**src/rtl/irq_vector_arbiter.sv**
```systemverilog
// Priority arbiter and 68000 interrupt-acknowledge responder with a small register file.
// ipl_n lags pending by one cycle; vector strobes appear two cycles after IACK and are held until cpu_as falls.
module irq_vector_arbiter #(
   parameter int          NUM_SRC      = 8,
   parameter logic [7:0]  VEC_BASE_RST = 8'h40,
   parameter logic [7:0]  SPURIOUS_VEC = 8'h18
) (
   input  logic               clk,
   input  logic               reset_n,
   input  logic [15:0]        data_write,
   output logic [15:0]        data_read,
   input  logic [7:0]         addr,
   input  logic               uds,
   input  logic               lds,
   input  logic               rw,
   input  logic               as,
   output logic               ack,
   input  logic [NUM_SRC-1:0] irq_pending,
   input  logic [2:0]         fc,
   input  logic               cpu_as,
   input  logic [2:0]         iack_level,
   output logic [2:0]         ipl_n,
   output logic               iack_dtack,
   output logic               iack_vpa,
   output logic [7:0]         vector_out,
   output logic [NUM_SRC-1:0] iack_clear
);

   typedef enum logic [1:0] {IDLE, SELECT, PRESENT, RELEASE} state_t;

   state_t       state_q, state_d;
   logic         arb_enable_q, autovec_q;
   logic [7:0]   vbase_q;
   logic [2:0]   level_q [NUM_SRC];
   logic [2:0]   last_src_q;
   logic         last_spur_q;
   logic [2:0]   req_lvl_q;
   logic         ack_q;
   logic [15:0]  rd_q;
   logic [2:0]   ipl_q;
   logic         dtack_q, vpa_q;
   logic [7:0]   vec_q;

   logic               wr_lo;
   logic [7:0]         rd_byte;
   logic [NUM_SRC-1:0] lvl_wr;
   logic [2:0]         win_level;
   logic               sel_found;
   logic [2:0]         sel_idx;
   logic               unused_bits;

   // Every register lives in the low byte lane; the upper lane is accepted but inert.
   assign unused_bits = ^{uds, data_write[15:8]};
   assign wr_lo       = as && !rw && lds;

   always_comb begin
      rd_byte = '0;
      lvl_wr  = '0;
      case (addr)
         8'h02:   rd_byte = {6'b0, autovec_q, arb_enable_q};
         8'h06:   rd_byte = vbase_q;
         8'h0A:   rd_byte = {last_spur_q, last_src_q, 1'b0, ~ipl_q};
         default: rd_byte = '0;
      endcase
      for (int i = 0; i < NUM_SRC; i++) begin
         if (addr == 8'(16 + 2 * i)) begin
            rd_byte   = {5'b0, level_q[i]};
            lvl_wr[i] = wr_lo;
         end
      end
   end

   always_comb begin
      win_level = '0;
      for (int i = 0; i < NUM_SRC; i++) begin
         if (irq_pending[i] && (level_q[i] != 3'd0) && (level_q[i] > win_level))
            win_level = level_q[i];
      end
      if (!arb_enable_q)
         win_level = '0;
   end

   // Descending scan so the lowest matching index is the one that sticks.
   always_comb begin
      sel_found = 1'b0;
      sel_idx   = '0;
      for (int i = NUM_SRC - 1; i >= 0; i--) begin
         if (irq_pending[i] && (level_q[i] != 3'd0) && (level_q[i] == req_lvl_q)) begin
            sel_found = 1'b1;
            sel_idx   = 3'(i);
         end
      end
      if (!arb_enable_q)
         sel_found = 1'b0;
   end

   always_comb begin
      state_d = state_q;
      case (state_q)
         IDLE:    if (fc == 3'b111 && cpu_as) state_d = SELECT;
         SELECT:  state_d = PRESENT;
         PRESENT: state_d = RELEASE;
         RELEASE: if (!cpu_as) state_d = IDLE;
         default: state_d = IDLE;
      endcase
   end

   always_ff @(posedge clk) begin
      if (!reset_n) begin
         state_q      <= IDLE;
         arb_enable_q <= 1'b0;
         autovec_q    <= 1'b0;
         vbase_q      <= VEC_BASE_RST;
         for (int i = 0; i < NUM_SRC; i++)
            level_q[i] <= '0;
         last_src_q   <= '0;
         last_spur_q  <= 1'b0;
         req_lvl_q    <= '0;
         ack_q        <= 1'b0;
         rd_q         <= '0;
         ipl_q        <= 3'b111;
         dtack_q      <= 1'b0;
         vpa_q        <= 1'b0;
         vec_q        <= '0;
      end else begin
         state_q <= state_d;
         ack_q   <= as;
         rd_q    <= (as && rw && lds) ? {8'h00, rd_byte} : 16'h0000;

         if (wr_lo && addr == 8'h02) begin
            arb_enable_q <= data_write[0];
            autovec_q    <= data_write[1];
         end
         if (wr_lo && addr == 8'h06)
            vbase_q <= data_write[7:0];
         for (int i = 0; i < NUM_SRC; i++) begin
            if (lvl_wr[i])
               level_q[i] <= data_write[2:0];
         end

         case (state_q)
            IDLE: begin
               ipl_q <= ~win_level;
               if (state_d == SELECT)
                  req_lvl_q <= iack_level;
            end
            SELECT: begin
               if (sel_found) begin
                  vec_q       <= vbase_q + {5'b0, sel_idx};
                  last_src_q  <= sel_idx;
                  last_spur_q <= 1'b0;
                  vpa_q       <= autovec_q;
                  dtack_q     <= !autovec_q;
               end else begin
                  vec_q       <= SPURIOUS_VEC;
                  last_spur_q <= 1'b1;
                  dtack_q     <= 1'b1;
               end
            end
            RELEASE: begin
               if (!cpu_as) begin
                  dtack_q <= 1'b0;
                  vpa_q   <= 1'b0;
                  vec_q   <= '0;
               end
            end
            default: ;
         endcase
      end
   end

   // The clear pulse is combinational so it reflects pending as seen in SELECT itself.
   assign iack_clear = (reset_n && state_q == SELECT && sel_found)
                       ? (NUM_SRC'(1) << sel_idx) : '0;

   assign ack        = ack_q;
   assign data_read  = rd_q;
   assign ipl_n      = ipl_q;
   assign iack_dtack = dtack_q;
   assign iack_vpa   = vpa_q;
   assign vector_out = vec_q;

endmodule

```
**config.mk**
```make
export PLATFORM = asap7
export DESIGN_NAME = irq_vector_arbiter
export DESIGN_NICKNAME = d
export VERILOG_FILES = /design/src/rtl/irq_vector_arbiter.sv
export SDC_FILE = /design/constraint.sdc
export NUM_CORES = 1
export LEC_CHECK = 0
export BUFFER_PORTS_ARGS = -buffer_cell BUFx2_ASAP7_75t_R
export CAP_MARGIN = 20
export CORE_ASPECT_RATIO = 1.1
export CORE_MARGIN = 1.2
export CORE_UTILIZATION = 63
export CORNER = BC
export CTS_CLUSTER_DIAMETER = 10
export DETAILED_ROUTE_END_ITERATION = 7
export PLACE_DENSITY = 0.86
export SLEW_MARGIN = 20
export SYNTH_ARGS = -nofsm -noshare
export SYNTH_HDL_FRONTEND = slang
export SYNTH_SLANG_ARGS = --single-unit
```
**constraint.sdc**
```tcl
# times in ps, capacitances in fF
create_clock -name clk -period 710 [get_ports clk]
set_input_delay 142 -clock clk [delete_from_list [all_inputs] [get_ports clk]]
set_output_delay 142 -clock clk [all_outputs]
set_load 1 [all_outputs]
```
== Word level (Yosys, flattened, before mapping) ==
Memories as Yosys holds them, arrays and structs flattened.
Index checks and enable logic that the tools add are counted.
W data, S select, Z words.

* $add $sub $neg: 1
* Equal/unequal tests: 26
* Reduce and logical (&&, ||, !) cells: 51
* $lt $le $gt $ge: 8
* Shift operators: 1
* Bitwise operators: 12
* Multiplexer cells: 89

{| class="wikitable"
|+ Operator list
! cell !! number
|-
| $mux W3 || 33
|-
| $eq A8 B5 Y1 const B || 8
|-
| $mux W1 || 46
|-
| $logic_and A1 B1 Y1 || 33
|-
| $eq A3 B3 Y1 || 8
|-
| $mux W8 || 3
|-
| $pmux W8 S3 || 1
|-
| $reduce_bool A3 Y1 || 8
|-
| $gt A3 B3 Y1 || 7
|-
| $pmux W8 S2 || 1
|-
| $reduce_or A10 Y1 || 1
|-
| $add A8 B3 Y8 || 1
|-
| $eq A8 B2 Y1 const B || 1
|-
| $eq A8 B3 Y1 const B || 1
|-
| $eq A8 B4 Y1 const B || 1
|-
| $or A1 B1 Y1 || 8
|-
| $pmux W2 S4 || 1
|-
| $reduce_and A2 Y1 || 4
|-
| $shl A1 B3 Y8 const A || 1
|-
| $not A3 Y3 || 2
|-
| $eq A2 B1 Y1 const B || 2
|-
| $eq A2 B2 Y1 const B || 2
|-
| $mux W2 || 2
|-
| $ne A2 B2 Y1 const B || 2
|-
| 8 further kinds || 11
|}

* Memories kept: 1
* Bits in writable memories: 24
* Word-level logic and storage cells: 204
* Register bits after elaboration: 49
* Bits of input ports: 45

{| class="wikitable"
|+ Memories
! name !! depth !! width !! read ports !! clocked after memory_dff !! write ports !! RTL line !! text
|-
| level_q || 8 || 3 || 8 || 0 || 8 || 34 || <nowiki>logic [2:0] level_q [NUM_SRC];</nowiki>
|}

== Logic depth before layout (Yosys ltp) ==
An unclocked memory read counts as a cell.

* Depth in word-level cells: 28
* Depth in mapped cells: 18
* Gate-level depth less buffers: 17

== Worst setup path before layout ==
Ideal clock, no wire load.

* Path type: input-to-reg
* Start: input irq_pending[0]
* End: register ipl_q[0] (netlist: ipl_n[0])
* Arrival: 484.4 ps
* Stages: 17
* Path buffers: 1
* Slack: 210.4 ps
* Required time: 694.8 ps
* Library setup time: 15.2 ps
* Cells stage by stage: BUFx6f > AO21x1 > OA31x2 > OA211x2 > OA22x2 > OR2x2 > AO221x1 > AND5x1 > OR4x1 > AO31x2 > OR4x1 > AND3x2 > OA22x2 > AO21x1 > OA211x2 > OAI21x1 > AND3x2

* Longest elaborated chain between the ends: 26

{| class="wikitable"
|+ Ends and longest elaborated chain
! what !! RTL line !! text
|-
| from (decl) || 18 || <nowiki>input logic [NUM_SRC-1:0] irq_pending,</nowiki>
|-
| $logic_and A1 B1 Y1 (*) (2 in series) || 76 || <nowiki>if (irq_pending[i] && (level_q[i] != 3'd0) && (level_q[i] > win_level))</nowiki>
|-
| $mux W3 (*) || 76 ||
|-
| $gt A3 B3 Y1 || 76 ||
|-
| $logic_and A1 B1 Y1 || 76 ||
|-
| $mux W3 (*) || 76 ||
|-
| $gt A3 B3 Y1 || 76 ||
|-
| $logic_and A1 B1 Y1 || 76 ||
|-
| $mux W3 (*) || 76 ||
|-
| [... 9 more ...] || n/a ||
|-
| $gt A3 B3 Y1 || 76 ||
|-
| $logic_and A1 B1 Y1 || 76 ||
|-
| $mux W3 (*) || 76 ||
|-
| $gt A3 B3 Y1 || 76 ||
|-
| $logic_and A1 B1 Y1 || 76 ||
|-
| $mux W3 (*) || 76 ||
|-
| $mux W3 (*) || 79 || <nowiki>if (!arb_enable_q)</nowiki>
|-
| $not A3 Y3 (*) || 143 || <nowiki>ipl_q <= ~win_level;</nowiki>
|-
| to (signal assigned) || 143 ||
|-
| to (decl) || 40 || <nowiki>logic [2:0] ipl_q;</nowiki>
|}

Mark *: on every way between the ends. The rest lies on a longest branch, timed or not.
A chain may end at the register's enable or synchronous reset.

== Final worst setup path ==
* Start: input irq_pending[0]
* End: output iack_clear[4]

* Longest elaborated chain between the ends: 6

{| class="wikitable"
|+ Ends and longest elaborated chain
! what !! RTL line !! text
|-
| $logic_and A1 B1 Y1 (*) (2 in series) || 88 || <nowiki>if (irq_pending[i] && (level_q[i] != 3'd0) && (level_q[i] == req_lvl_q)) begin</nowiki>
|-
| $mux W1 || 88 ||
|-
| $mux W1 || 93 || <nowiki>if (!arb_enable_q)</nowiki>
|-
| $logic_and A1 B1 Y1 || 173 || <nowiki>assign iack_clear = (reset_n && state_q == SELECT && sel_found)</nowiki>
|-
| $mux W8 (*) || 174 || <nowiki>? (NUM_SRC'(1) << sel_idx) : '0;</nowiki>
|-
| to (decl) || 26 || <nowiki>output logic [NUM_SRC-1:0] iack_clear</nowiki>
|}

Marked as above.

==> qor.csv <==
stage,metric,value,unit
placement,port_buffers,65,
synth,ys_seq_area_share,27.3,%
routing,drtPass1Iterations,4,
die,die_width,12.4,um
layout,layout_commonest_cell,INVx1,
timing,hold_viol_final,0,
timing,tightest_slew,130,ps
cts,insertion_delay,47,ps
grt,grt_max_degree,55,
power_and_ir_drop,p_per_area,3520,nW/um^2
synth,synth_xor_area_share,5.09,%
timing,maxSlewHeadroom,59.2,%
timing,setup_violations,0,
routing,via_per_inst,7.65,
cts,hold_buffers,0,
status,status,completed,
layout,fin_cells,717,
critical_path,arrival,384,ps
routing,vias,5485,
die,dieArea,166,sq um
placement,pre_cts_slack,174,ps
synth,synthCells,589,
grt,grt_pass1_vias,4832,
timing,fin_crit,526,ps
synth,yosysWarnings,1,
cts,htree_levels,3,
cts,cts-root-buf,BUFx4,
synth,synth_fa_ha_area_share,0.589,%
timing,rsz0062_at_grt,no,
cts,cts_resized,0,
timing,setup_ws,184,ps
synth,yosysUniqueCellTypes,41,
placement,hpwl,1130,um
synth,synth-simple-area-share,27.6,%
die,core_area,107,sq um
layout,diodes,0,
cts,clockBufferDepth,2,
die,initial_core_util,64.6,%
critical_path,startpoint_type,input pin,
cts,cts_sinks,65,
layout,final_cell_mix,"INVx1, BUFx2, DFFHQNx1, NAND2x1, AO21x1",
timing,period_share,74.1,%
min_path,hp-class,flop to flop,
synth,yosysTopAreaCellShare,27.3,%
critical_path,cp.required,568,ps
synth,synth_compound_gate_area_share,29.5,%
die,rows,40,
synth,synth.area.top_cells,"DFFHQNx1, OA211x2, NAND2x1",
timing,fmax,1900,MHz
power_and_ir_drop,ir_drop,2.26,mV
synth,synth-async-reset-ratio,0,%
routing,wl_per_cell,2.02,um
routing,drc,0,
die,die_h,13.4,um
timing,slew_viol_final,0,
routing,routed_wl,1450,um
grt,overflow,0,
routing,dr.first_iter.drc_count,185,
timing,final.setup_skew,2.26,ps
routing,wl_m2,523,um
layout,synthToLayoutAreaGrowth,8.45,%
synth,ys_ff_latch,65,
routing,highest_layer,M5,
synth,avgSynthCellArea,0.118,sq um
timing,setup_tns,0,ps
placement,dpl.cell_count,701,
critical_path,path_max_fanout,13,
timing,whs,43.8,ps
synth,synthFlopType,DFFHQNx1,
routing,wl_m4,168,um
layout,drive_gt1_share,37.2,%
cts,post-cts-setup-buffers,0,
routing,m3_length,708,um
die,io_pins,83,
routing,ant_nets,0,
layout,layout.nets,679,
critical_path,worstSetupPathType,input pin to output port,
run,drv_cap,0,
placement,gp_congestion,0.596,
cts,cts_buffers,9,
grt,grt_use_total,10.5,%
synth,synth_top_area_cell,DFFHQNx1,
power_and_ir_drop,leakage,0.0512,uW
critical_path,cp-end-kind,output port,
cts,path_clk_slew,18,ps
synth,synth_comb_area_leader,compound AO/OA/AOI/OAI gates,
cts,cts_tree,done,
synth,netlist_area,69.4,sq um
grt,grt_pass1_wl,2290,um
kinds of logic after synthesis:
kind of cell | count (synthesis)
compound gates | 169
xor+xnor | 22
fa+ha+maj | 2
buf+inv | 123
flops | 65
other cells | 1
simple gates | 207
worst paths after layout:
check	startpoint	endpoint	cells past startpoint	slack [ps]
setup reg to reg	level_q[0][4]	ipl_n[0]	17	271
hold / removal	vector_out[1]	vector_out[1]	2	44
setup / recovery	irq_pending[0]	iack_clear[4]	13	184
hold reg to reg	vector_out[1]	vector_out[1]	2	44
flip-flops by register name, indices dropped and copies added (netlist names):
register / cells
vector_out: 8
last_src_q: 3
iack_dtack: 1
state_q: 2
last_spur_q: 1
data_read: 8
autovec_q: 1
req_lvl_q: 3
iack_vpa: 1
level_q: 24
arb_enable_q: 1
ipl_n: 3
vbase_q: 8
ack: 1
cells in the mapped netlist, types with 9 or more instances:
| cell type | n |
|---|---|
| OAI21x1 | 12 |
| XNOR2x2 | 13 |
| AO32x1 | 10 |
| NAND2x1 | 55 |
| AND2x2 | 18 |
| OA21x2 | 11 |
| OR4x1 | 11 |
| OR2x2 | 34 |
| BUFx2 | 32 |
| OR3x1 | 26 |
| INVx1 | 83 |
| OA211x2 | 42 |
| NOR2x1 | 22 |
| XOR2x2 | 9 |
| AND3x1 | 24 |
| DFFHQNx1 | 65 |
| AOI21x1 | 9 |
| AO21x1 | 44 |
layer usage:
layer / track usage (%) / vias up
M1: - / 2111
M2: 24.4 / 2936
M3: 21.2 / 380
M4: 2.55 / 58
M5: 2.95 / 0
M6: 0 / 0
M7: 0 / -
final cells by class:
cell class                      count  area [sq um]
Clock inverter                      5         0.467
Sequential cell                    65          19.0
Multi-Input combinational cell    400          43.5
Inverter                           83          3.63
Tie cell                            8         0.350
Tap cell                           80          2.33
Fill cell                         547          32.1
Timing Repair Buffer               65          4.74
Clock buffer                       11          1.22
worst max-delay path, stage by stage:
cell	delay, ps
BUFx2	23
OA211x2	25
NAND2x1	6
AO21x1	23
NAND2x1	20
OR2x2	19
INVx1	7
AOI21x1	17
NAND2x1	27
OR3x1	31
NOR2x1	12
AND2x2	16
BUFx2	13
through the flow:
step,power [uW],area (sq um),utilization [%]
after CTS,264,75.2,70.1
after detailed placement,167,73.5,68.5
final,265,75.2,70.1
after floorplan,162,69.7,-
after global routing,270,75.2,70.1
after global placement,167,73.5,68.5
power by group:
group | total (uW) | switching (uW) | internal, uW | leakage (uW)
combinational | 21.9 | 12.3 | 9.59 | 0.0394
sequential | 140 | 1.63 | 139 | 0.0105
clock | 103 | 56.3 | 46.5 | 0.00132
Power figures use the tool's default switching activity.
